<file path="src/rtl/imm_extend_arbiter.sv">
// imm_extend_arbiter: shares one byte-to-word extension unit between the
// decode immediate path (req0) and the load-byte path (req1).
// Ports: clk, reset (sync, active-high); reqN_valid/byte/mode in, reqN_ready
// out; out_valid/out_data/out_tag out with out_ready in; busy, err_timeout.
// Optional macro HOLD_TIMEOUT_EN adds a HOLD_HI watchdog of TIMEOUT cycles.
module imm_extend_arbiter #(
    parameter int IN_W    = 8,
    parameter int TIMEOUT = 15
) (
    input  logic              clk,
    input  logic              reset,
    input  logic              req0_valid,
    input  logic [IN_W-1:0]   req0_byte,
    input  logic [1:0]        req0_mode,
    output logic              req0_ready,
    input  logic              req1_valid,
    input  logic [IN_W-1:0]   req1_byte,
    input  logic [1:0]        req1_mode,
    output logic              req1_ready,
    output logic              out_valid,
    output logic [2*IN_W-1:0] out_data,
    output logic              out_tag,
    input  logic              out_ready,
    output logic              busy,
    output logic              err_timeout
);

    typedef enum logic {
        S_IDLE = 1'b0,
        S_HOLD = 1'b1
    } state_t;

    localparam logic [1:0] M_HI   = 2'b10;
    localparam logic [1:0] M_SEXT = 2'b01;

    state_t            state_q, state_d;
    logic [IN_W-1:0]   hi_q, hi_d;
    logic              lock_q, lock_d;
    logic              rr_q, rr_d;
    logic              out_valid_q, out_valid_d;
    logic [2*IN_W-1:0] out_data_q, out_data_d;
    logic              out_tag_q, out_tag_d;
    logic              busy_q, busy_d;

    logic              slot_free;
    logic              have_cand;
    logic              cand;
    logic              cand_valid;
    logic [IN_W-1:0]   cand_byte;
    logic [1:0]        cand_mode;
    logic              cand_hi;
    logic              cand_rdy;
    logic              accept;
    logic              load;
    logic              abort;

    assign slot_free = !out_valid_q || out_ready;

    // HOLD_HI locks the grant; otherwise the rr pointer breaks ties.
    always_comb begin
        have_cand = 1'b0;
        cand      = 1'b0;
        if (state_q == S_HOLD) begin
            have_cand = 1'b1;
            cand      = lock_q;
        end else if (req0_valid && req1_valid) begin
            have_cand = 1'b1;
            cand      = rr_q;
        end else if (req0_valid) begin
            have_cand = 1'b1;
            cand      = 1'b0;
        end else if (req1_valid) begin
            have_cand = 1'b1;
            cand      = 1'b1;
        end
    end

    assign cand_valid = cand ? req1_valid : req0_valid;
    assign cand_byte  = cand ? req1_byte  : req0_byte;
    assign cand_mode  = cand ? req1_mode  : req0_mode;
    assign cand_hi    = (cand_mode == M_HI);

    // A high-byte capture never touches the output slot, so it
    // does not wait for the slot to drain.
    assign cand_rdy   = have_cand && (cand_hi || slot_free);
    assign req0_ready = cand_rdy && !cand;
    assign req1_ready = cand_rdy && cand;
    assign accept     = cand_rdy && cand_valid;
    assign load       = accept && !cand_hi;

`ifdef HOLD_TIMEOUT_EN
    localparam int CW = $clog2(TIMEOUT + 1);

    logic [CW-1:0] cnt_q, cnt_d;
    logic          err_q;

    // Counter sits at zero outside HOLD_HI, so entry starts from zero.
    always_comb begin
        cnt_d = '0;
        abort = 1'b0;
        if (state_q == S_HOLD && !accept) begin
            if (cnt_q == CW'(TIMEOUT - 1)) begin
                abort = 1'b1;
            end else begin
                cnt_d = cnt_q + 1'b1;
            end
        end
    end

    assign err_timeout = err_q;
`else
    assign abort       = 1'b0;
    assign err_timeout = 1'b0;

    // TIMEOUT only matters when the hold watchdog is compiled in.
    if (TIMEOUT < 1) begin : g_timeout_unused
    end
`endif

    always_comb begin
        state_d     = state_q;
        hi_d        = hi_q;
        lock_d      = lock_q;
        rr_d        = rr_q;
        out_valid_d = out_valid_q && !out_ready;
        out_data_d  = out_data_q;
        out_tag_d   = out_tag_q;
        if (accept && cand_hi) begin
            hi_d    = cand_byte;
            lock_d  = cand;
            state_d = S_HOLD;
        end else if (load) begin
            out_valid_d = 1'b1;
            out_tag_d   = cand;
            rr_d        = !cand;
            state_d     = S_IDLE;
            if (state_q == S_HOLD) begin
                out_data_d = {hi_q, cand_byte};
            end else if (cand_mode == M_SEXT) begin
                out_data_d = {{IN_W{cand_byte[IN_W-1]}}, cand_byte};
            end else begin
                out_data_d = {{IN_W{1'b0}}, cand_byte};
            end
        end else if (abort) begin
            state_d = S_IDLE;
            hi_d    = '0;
            rr_d    = !lock_q;
        end
        busy_d = (state_d == S_HOLD);
    end

    always_ff @(posedge clk) begin
        if (reset) begin
            state_q     <= S_IDLE;
            hi_q        <= '0;
            lock_q      <= 1'b0;
            rr_q        <= 1'b0;
            out_valid_q <= 1'b0;
            out_data_q  <= '0;
            out_tag_q   <= 1'b0;
            busy_q      <= 1'b0;
`ifdef HOLD_TIMEOUT_EN
            cnt_q       <= '0;
            err_q       <= 1'b0;
`endif
        end else begin
            state_q     <= state_d;
            hi_q        <= hi_d;
            lock_q      <= lock_d;
            rr_q        <= rr_d;
            out_valid_q <= out_valid_d;
            out_data_q  <= out_data_d;
            out_tag_q   <= out_tag_d;
            busy_q      <= busy_d;
`ifdef HOLD_TIMEOUT_EN
            cnt_q       <= cnt_d;
            err_q       <= abort;
`endif
        end
    end

    assign out_valid = out_valid_q;
    assign out_data  = out_data_q;
    assign out_tag   = out_tag_q;
    assign busy      = busy_q;

endmodule

</file>
<file path="config.mk">
export PLATFORM = ihp-sg13g2
export DESIGN_NAME = imm_extend_arbiter
export DESIGN_NICKNAME = d
export VERILOG_FILES = /design/src/rtl/imm_extend_arbiter.sv
export SDC_FILE = /design/constraint.sdc
export NUM_CORES = 1
export LEC_CHECK = 0
export BUFFER_PORTS_ARGS = -buffer_cell sg13g2_buf_2
export CAP_MARGIN = 10
export CORE_UTILIZATION = 57
export DETAILED_ROUTE_END_ITERATION = 7
export GPL_ROUTABILITY_DRIVEN = 0
export PLACE_DENSITY = 0.92
export RECOVER_POWER = 50
export SLEW_MARGIN = 20
export SYNTH_ARGS = -nofsm -noshare
export SYNTH_HDL_FRONTEND = slang
export SYNTH_SLANG_ARGS = --single-unit
</file>
<file path="constraint.sdc">
create_clock -name clk -period 2.6 [get_ports clk]
set_clock_uncertainty 0.05 [all_clocks]
set_input_delay 0.26 -clock clk [delete_from_list [all_inputs] [get_ports clk]]
set_output_delay 0.26 -clock clk [all_outputs]
set_load 0.1 [all_outputs]
</file>
==> results of run 1 <==
## routing by layer
| layer | vias to the layer above | part of all wire [%] |
|---|---|---|
| Metal5 | - | 0 |
| Metal4 | 0 | 1.9 |
| Metal3 | 20 | 38 |
| Metal2 | 527 | 60 |
| Metal1 | 693 | - |
## sequential cells by signal, indices dropped and copies added, names as in the netlist
register / count
out_valid: 1
out_data: 16
rr_q: 1
lock_q: 1
busy: 1
hi_q: 8
out_tag: 1
## logic make-up after synthesis
kind of cell | Yosys count | share of synthesized area, %
muxes | 11 | 7.320
AOI/OAI and AO/OA | 14 | 6.275
other | 2 | 0.5229
and+or+nand+nor | 83 | 26.14
DFF | 29 | 51.18
buffers and inverters | 21 | 8.562
## path summary, 6_finish.rpt
| path | start | to | slack (ns) | cells after the start |
|---|---|---|---|---|
| min reg2reg | out_data[13] | out_data[13] | 0.26 | 2 |
| max | busy | req0_ready | 0.71 | 7 |
| max reg2reg | busy | hi_q[1] | 0.86 | 8 |
| min | reset | out_data[4] | 0.11 | 2 |
## synthesized netlist by cell type
cell and instances:
sg13g2_a21o_1 1, sg13g2_a21oi_1 3, sg13g2_a221oi_1 8, sg13g2_and4_1 1, sg13g2_buf_1 6, sg13g2_buf_16 1, sg13g2_buf_4 2, sg13g2_buf_8 3
sg13g2_dfrbpq_1 29, sg13g2_inv_1 9, sg13g2_mux2_1 9, sg13g2_mux2_2 2, sg13g2_nand2_1 14, sg13g2_nand2b_1 3, sg13g2_nand3b_1 2, sg13g2_nor2_1 20
sg13g2_nor2b_1 19, sg13g2_nor2b_2 2, sg13g2_nor3_1 19, sg13g2_nor3_2 1, sg13g2_o21ai_1 2, sg13g2_or3_1 2, sg13g2_tiehi 1, sg13g2_tielo 1
## per-stage QoR
stage / total power (W) / area (um^2) / hold WS, ns / utilization (%) / worst slack [ns]
after detailed placement: 0.0009321 / 3286 / 0.2441 / 69.87 / 0.8394
final: 0.001086 / 3344 / 0.1145 / 71.10 / 0.7148
after CTS: 0.001102 / 3384 / 0.1099 / 71.95 / 0.6957
after global routing: 0.001134 / 3344 / 0.09703 / 71.10 / 0.5720
after global placement: 0.0009270 / 3286 / 0.2368 / 69.87 / 0.9109
after floorplan: 0.0008911 / 2979 / 0.2279 / - / 0.6716
## area by class of cell
class                           count  share of cell area (%)
Clock inverter                      3                  0.4883
Inverter                            9                   1.465
Clock buffer                        9                   2.442
Sequential cell                    29                   42.49
Multi-Input combinational cell    108                   32.83
Timing Repair Buffer               57                   13.78
Tie cell                           30                   6.511
## power groups by stage
stage	Sequential [W]	Combinational, W	Clock, W
2_1_floorplan	0.000774	0.000117	0
3_3_place_gp	0.000673	0.000254	0
3_5_place_dp	0.000674	0.000258	0
4_1_cts	0.000666	0.000259	0.000178
5_1_grt	0.000667	0.000269	0.000198
6_report	0.000665	0.000250	0.000171
==> run_summary.xml, run 1 <==
<?xml version="1.0" encoding="UTF-8"?>
<metrics>
  <group name="drt">
    <metric name="metal4WireLength" unit="um">94</metric>
    <metric name="count_of_nets_left_with_antenna_violations_after_detail_routing" unit="">0</metric>
    <metric name="wl" unit="mm">4.892</metric>
    <metric name="dr.first_iter.drc_count" unit="">57</metric>
    <metric name="detail_route.wl_per_cell" unit="um">19.97</metric>
    <metric name="detail_route.wirelength.metal2" unit="mm">2.919</metric>
    <metric name="vias" unit="">1240</metric>
    <metric name="metal3_wire_length" unit="mm">1.878</metric>
    <metric name="remaining_drc_errors" unit="">0</metric>
    <metric name="firstDrtPassIters" unit="">4</metric>
    <metric name="mean_number_of_vias_per_cell" unit="">5.061</metric>
  </group>
  <group name="logic_synthesis">
    <metric name="synth.area.top_cells" unit="">sg13g2_dfrbpq_1 (51%), sg13g2_nor2b_1 (6.2%), sg13g2_nor3_1 (6.2%), sg13g2_mux2_1 (5.9%), sg13g2_nor2_1 (5.2%)</metric>
    <metric name="syn_avg_cell_area" unit="um^2">17.35</metric>
    <metric name="synth_cells" unit="">160</metric>
    <metric name="synth-warning-count" unit="">1</metric>
    <metric name="yosysTopAreaCell" unit="">sg13g2_dfrbpq_1</metric>
    <metric name="ys_ff_latch" unit="">29</metric>
    <metric name="yosys.cell_types.count" unit="">24</metric>
    <metric name="synth_sequential_area_ratio" unit="%">51.18</metric>
    <metric name="synth_area" unit="um^2">2776</metric>
    <metric name="synth_largest_type_area_fraction" unit="%">51.18</metric>
  </group>
  <group name="pwr">
    <metric name="comb_power_share" unit="%">23.0</metric>
    <metric name="power_switching_share" unit="%">27.43</metric>
    <metric name="cell_internal_pwr" unit="W">0.0007879</metric>
    <metric name="power.share.clock" unit="%">15.8</metric>
    <metric name="switchingPower" unit="W">0.0002978</metric>
    <metric name="peakVddDrop" unit="uV">4236</metric>
    <metric name="pwr-share-seq" unit="%">61.2</metric>
    <metric name="static-leakage-power" unit="nW">94.31</metric>
    <metric name="power_per_cell_area" unit="nW/um^2">324.7</metric>
  </group>
  <group name="clock_tree">
    <metric name="postCtsHoldBufs" unit="">0</metric>
    <metric name="post-cts-setup-buffer-count" unit="">0</metric>
    <metric name="ctsLongestPathBuffers" unit="">2</metric>
    <metric name="cts-root-buf" unit="">sg13g2_buf_2</metric>
    <metric name="htree_levels" unit="">3</metric>
    <metric name="numCtsBuffers" unit="">9</metric>
    <metric name="clkSlewWorstSetupHoldPaths" unit="ns">0.05</metric>
    <metric name="clock_sinks" unit="">29</metric>
    <metric name="cts_repair_resize_count" unit="">0</metric>
    <metric name="cts_tree" unit="">built</metric>
    <metric name="worst_skew_pair.late_latency" unit="ns">0.23</metric>
  </group>
  <group name="global_routing">
    <metric name="grt-busiest-layer" unit="">Metal2</metric>
    <metric name="total_global_route_track_usage" unit="%">6.878</metric>
    <metric name="use_metal4" unit="%">0</metric>
    <metric name="first_global_vias" unit="">1297</metric>
    <metric name="grt_max_degree" unit="">9</metric>
    <metric name="grt_util_metal2" unit="%">19.38</metric>
    <metric name="grt_pass1_wl" unit="mm">8.100</metric>
    <metric name="grt_overflow_total" unit="">0</metric>
    <metric name="grt_util_metal3" unit="%">9.452</metric>
    <metric name="number_of_antenna_violations_at_the_first_check_in_global_routing" unit="">0</metric>
  </group>
  <group name="cells_and_area">
    <metric name="post_route_cells_drive_above_1_share" unit="%">15.51</metric>
    <metric name="layout.area.seq" unit="um^2">1421</metric>
    <metric name="layout_fillers" unit="">256</metric>
    <metric name="fin_cells" unit="">245</metric>
    <metric name="layout.cells.most_common" unit="">sg13g2_buf_2</metric>
    <metric name="insertedDiodeCount" unit="">0</metric>
    <metric name="multi_input_area" unit="um^2">1098</metric>
    <metric name="layout_common_cells" unit="">sg13g2_buf_2 (35), sg13g2_buf_1 (31), sg13g2_dfrbpq_1 (29), sg13g2_tiehi (29)</metric>
    <metric name="synthToLayoutAreaGrowth" unit="%">20.46</metric>
    <metric name="final_nets" unit="">269</metric>
  </group>
  <group name="critical_path">
    <metric name="critPathCaptureType" unit="">output port</metric>
    <metric name="crit_chain" unit="">nand2b_1 -&gt; o21ai_1 -&gt; buf_1 -&gt; mux2_1 -&gt; o21ai_1 -&gt; nor2_1 -&gt; buf_2</metric>
    <metric name="cpMostUsedCell" unit="">sg13g2_o21ai_1</metric>
    <metric name="critical_path.n_buffers_inverters" unit="">2</metric>
    <metric name="worst-path-max-fanout" unit="">8</metric>
    <metric name="slowest_stage" unit="">sg13g2_dfrbpq_1</metric>
    <metric name="timing_worst_setup_path_type" unit="">reg -&gt; out</metric>
    <metric name="critical_path_arrival" unit="ns">1.58</metric>
    <metric name="worst_path_largest_cell_delay" unit="ns">0.24</metric>
    <metric name="critPathRequiredTime" unit="ns">2.29</metric>
    <metric name="timing.critical_path.from_type" unit="">register</metric>
    <metric name="cell_type_group_with_the_largest_total_delay_on_the_critical_path" unit="">buffers and inverters</metric>
  </group>
  <group name="floorplanning">
    <metric name="floorplan.die.height" unit="um">104.8</metric>
    <metric name="design.portCount" unit="">47</metric>
    <metric name="taps" unit="">0</metric>
    <metric name="rows" unit="">18</metric>
    <metric name="initial_utilization" unit="%">59.03</metric>
    <metric name="design.die.area" unit="um^2">10980</metric>
    <metric name="coreArea" unit="um^2">4703</metric>
    <metric name="die_width" unit="um">104.8</metric>
  </group>
  <group name="timing">
    <metric name="min_period" unit="ns">1.885</metric>
    <metric name="finalCritPeriodShare" unit="%">72.51</metric>
    <metric name="clock.fmax" unit="MHz">530.5</metric>
    <metric name="timing.final.max_slew_violations" unit="">0</metric>
    <metric name="unrepaired_setup_endpoints_after_global_routing" unit="">false</metric>
    <metric name="finalSetupViolCount" unit="">0</metric>
    <metric name="worst-slew-pin-transition" unit="ns">0.4303</metric>
    <metric name="timing_hold_violations_final" unit="">0</metric>
    <metric name="drv_fanout" unit="">0</metric>
    <metric name="fin_setup_tns" unit="ns">0</metric>
    <metric name="max-slew-margin-rel" unit="%">82.84</metric>
  </group>
  <group name="run">
    <metric name="maxCapViolCount" unit="">0</metric>
  </group>
  <group name="run_status">
    <metric name="result_of_the_run" unit="">finished, final reports clean</metric>
  </group>
  <group name="placement">
    <metric name="dp_hpwl" unit="mm">4.005</metric>
    <metric name="placedCellCount" unit="">233</metric>
    <metric name="place.port_buffers" unit="">45</metric>
  </group>
  <group name="worst_hold_path">
    <metric name="hold_path.class" unit="">in -&gt; reg</metric>
  </group>
</metrics>
(Power assumes the default switching activity.)
==> run 2, diff against run 1 <==
CORE_UTILIZATION = 47   (was 57)
PLACE_DENSITY = 0.81   (was 0.92)
clock period = 1.69 ns   (was 2.6 ns; I/O delays follow)
==> run 2 against run 1 <==
Clock power up 110%; non-clock buffer count rose by 4; first-iteration DRC count increased by 8.8%; critical path depth shrank 1; largest power group unchanged.
==> run_summary.xml, run 2 (synthesized netlist as in run 1, its figures left out) <==
<?xml version="1.0" encoding="UTF-8"?>
<metrics>
  <group name="global_routing">
    <metric name="use_metal4" unit="%">0</metric>
    <metric name="total_global_route_track_usage" unit="%">6.322</metric>
    <metric name="grt_util_metal3" unit="%">10.20</metric>
    <metric name="grt_max_degree" unit="">9</metric>
    <metric name="grt-busiest-layer" unit="">Metal2</metric>
    <metric name="grt_util_metal2" unit="%">15.76</metric>
    <metric name="number_of_antenna_violations_at_the_first_check_in_global_routing" unit="">0</metric>
    <metric name="first_global_vias" unit="">1370</metric>
    <metric name="grt_overflow_total" unit="">0</metric>
    <metric name="grt_pass1_wl" unit="mm">8.481</metric>
  </group>
  <group name="cells_and_area">
    <metric name="layout_fillers" unit="">303</metric>
    <metric name="postLayoutCellArea" unit="um^2">3498</metric>
    <metric name="layout.cells.most_common" unit="">sg13g2_buf_1</metric>
    <metric name="post_route_cells_drive_above_1_share" unit="%">15.66</metric>
    <metric name="insertedDiodeCount" unit="">0</metric>
    <metric name="fin_util" unit="%">63.82</metric>
    <metric name="largest_reg_flops" unit="">16</metric>
    <metric name="layout_common_cells" unit="">sg13g2_buf_1 (34), sg13g2_dfrbpq_1 (29), sg13g2_tiehi (29)</metric>
    <metric name="synthToLayoutAreaGrowth" unit="%">26.01</metric>
    <metric name="final_nets" unit="">273</metric>
  </group>
  <group name="timing">
    <metric name="drv_fanout" unit="">0</metric>
    <metric name="timing.final.max_slew_violations" unit="">0</metric>
    <metric name="finalCritPeriodShare" unit="%">90.72</metric>
    <metric name="timing.hold.ws" unit="ns">0.06894</metric>
    <metric name="fin_setup_tns" unit="ns">0</metric>
    <metric name="timing_hold_violations_final" unit="">0</metric>
    <metric name="clock.fmax" unit="MHz">652.3</metric>
    <metric name="min_period" unit="ns">1.533</metric>
    <metric name="worst-slew-pin-transition" unit="ns">0.4247</metric>
    <metric name="finalSetupViolCount" unit="">0</metric>
    <metric name="max-slew-margin-rel" unit="%">83.06</metric>
    <metric name="unrepaired_setup_endpoints_after_global_routing" unit="">false</metric>
  </group>
  <group name="critical_path">
    <metric name="slowest_stage" unit="">sg13g2_dfrbpq_1</metric>
    <metric name="r2r-end" unit="">out_data[5]</metric>
    <metric name="worst_path_largest_cell_delay" unit="ns">0.23</metric>
    <metric name="timing_worst_setup_path_type" unit="">reg -&gt; out</metric>
    <metric name="critPathRequiredTime" unit="ns">1.47</metric>
    <metric name="worstRegToRegCells" unit="">7</metric>
    <metric name="cpMostUsedCell" unit="">sg13g2_buf_1</metric>
    <metric name="timing.reg2reg.setup_slack" unit="ns">0.26</metric>
    <metric name="timing.critical_path.from_type" unit="">register</metric>
    <metric name="critical_path_arrival" unit="ns">1.31</metric>
    <metric name="worst-path-max-fanout" unit="">8</metric>
    <metric name="critPathCaptureType" unit="">output port</metric>
    <metric name="crit_chain" unit="">nand2b_1 -&gt; o21ai_1 -&gt; buf_1 -&gt; buf_1 -&gt; nor2b_1 -&gt; buf_16</metric>
    <metric name="critical_register_to_register_path_startpoint" unit="">busy</metric>
  </group>
  <group name="clock_tree">
    <metric name="cts_repair_resize_count" unit="">0</metric>
    <metric name="numCtsBuffers" unit="">9</metric>
    <metric name="clock_sinks" unit="">29</metric>
    <metric name="cts-root-buf" unit="">sg13g2_buf_4</metric>
    <metric name="worst_skew_pair.late_latency" unit="ns">0.22</metric>
    <metric name="clkSlewWorstSetupHoldPaths" unit="ns">0.04</metric>
    <metric name="cts_tree" unit="">built</metric>
    <metric name="ctsLongestPathBuffers" unit="">2</metric>
    <metric name="htree_levels" unit="">3</metric>
    <metric name="postCtsHoldBufs" unit="">0</metric>
  </group>
  <group name="pwr">
    <metric name="power_switching_share" unit="%">26.49</metric>
    <metric name="comb_power_share" unit="%">22.8</metric>
    <metric name="switchingPower" unit="W">0.0004779</metric>
    <metric name="static-leakage-power" unit="nW">138.3</metric>
    <metric name="power.share.clock" unit="%">20.3</metric>
    <metric name="pwr-share-seq" unit="%">56.9</metric>
    <metric name="cell_internal_pwr" unit="W">0.001326</metric>
    <metric name="peakVddDrop" unit="uV">2557</metric>
    <metric name="power_per_cell_area" unit="nW/um^2">515.8</metric>
  </group>
  <group name="drt">
    <metric name="dr.first_iter.drc_count" unit="">62</metric>
    <metric name="firstDrtPassIters" unit="">4</metric>
    <metric name="detail_route.wl_per_cell" unit="um">21.26</metric>
    <metric name="count_of_nets_left_with_antenna_violations_after_detail_routing" unit="">0</metric>
    <metric name="vias" unit="">1258</metric>
    <metric name="mean_number_of_vias_per_cell" unit="">5.052</metric>
    <metric name="wl" unit="mm">5.294</metric>
    <metric name="remaining_drc_errors" unit="">0</metric>
  </group>
  <group name="worst_hold_path">
    <metric name="hold_path.startpoint" unit="">reset</metric>
    <metric name="hold_path.class" unit="">in -&gt; reg</metric>
    <metric name="hold_path_depth" unit="">2</metric>
    <metric name="holdPathEnd" unit="">out_data[2]</metric>
  </group>
  <group name="run">
    <metric name="maxCapViolCount" unit="">0</metric>
  </group>
  <group name="floorplanning">
    <metric name="design.portCount" unit="">47</metric>
    <metric name="design.die.area" unit="um^2">12510</metric>
    <metric name="floorplan.die.height" unit="um">111.9</metric>
    <metric name="taps" unit="">0</metric>
    <metric name="coreArea" unit="um^2">5481</metric>
    <metric name="initial_utilization" unit="%">50.65</metric>
    <metric name="rows" unit="">19</metric>
    <metric name="die_width" unit="um">111.9</metric>
  </group>
  <group name="placement">
    <metric name="dp_hpwl" unit="mm">4.287</metric>
    <metric name="detailed_place.area" unit="um^2">3375</metric>
    <metric name="place.port_buffers" unit="">45</metric>
  </group>
  <group name="run_status">
    <metric name="result_of_the_run" unit="">finished, final reports clean</metric>
  </group>
</metrics>
==> run 2: worst max-delay path: cells and delay by family (launching register included) <==
kind	cells	cell delay, ns
flip-flops	1	0.23
buffers and inverters	3	0.43
AND/OR/NAND/NOR	2	0.32
AO/OA/AOI/OAI	1	0.11
==> run 2: metrics by stage <==
stage | total power, W | worst slack, ns | std cells
finish | 0.001804 | 0.1569 | 249
global route | 0.001881 | 0.04400 | 249
CTS | 0.001826 | 0.08739 | 247
detailed placement | 0.001460 | 0.2650 | 235
global placement | 0.001455 | 0.3256 | 235
floorplan | 0.001371 | -0.1474 | 188
==> run 2: power by group through the flow <==
stage	Combinational [W]	Clock, W	Sequential (W)
floorplan	0.000179	0	0.00119
global route	0.000438	0.000411	0.00103
detailed placement	0.000422	0	0.00104
CTS	0.000423	0.000376	0.00103
global placement	0.000419	0	0.00104
finish	0.000412	0.000366	0.00103
==> run 2: final cells by class <==
cell class	count	area, um^2	area share (%)
Timing Repair Buffer	61	564.3	16.13
Tie cell	30	217.7	6.224
Clock inverter	3	16.33	0.4668
Multi-Input combinational cell	108	1100	31.43
Inverter	9	48.99	1.400
Sequential cell	29	1421	40.61
Clock buffer	9	130.6	3.734
==> run 2: worst max path at each step <==
stage               from          end  depth (start not counted)
floorplan           busy   req1_ready                          6
global placement    busy  out_data[4]                          6
detailed placement  busy  out_data[5]                          6
CTS                 busy   req1_ready                          6
global route        busy   req1_ready                          6
finish              busy   req1_ready                          6
==> run 2: repair_timing <==
item / CTS / global route
endpoints found under the setup margin: 0 / 2
hold endpoints to repair: 0 / 0
setup buffers: 0 / 2
==> run 2: layer usage <==
| layer | routed length, um | share of wire, % |
|---|---|---|
| Metal4 | 55 | 1.0 |
| Metal2 | 2931 | 55 |
| Metal3 | 2307 | 44 |
| Metal5 | 0 | 0 |
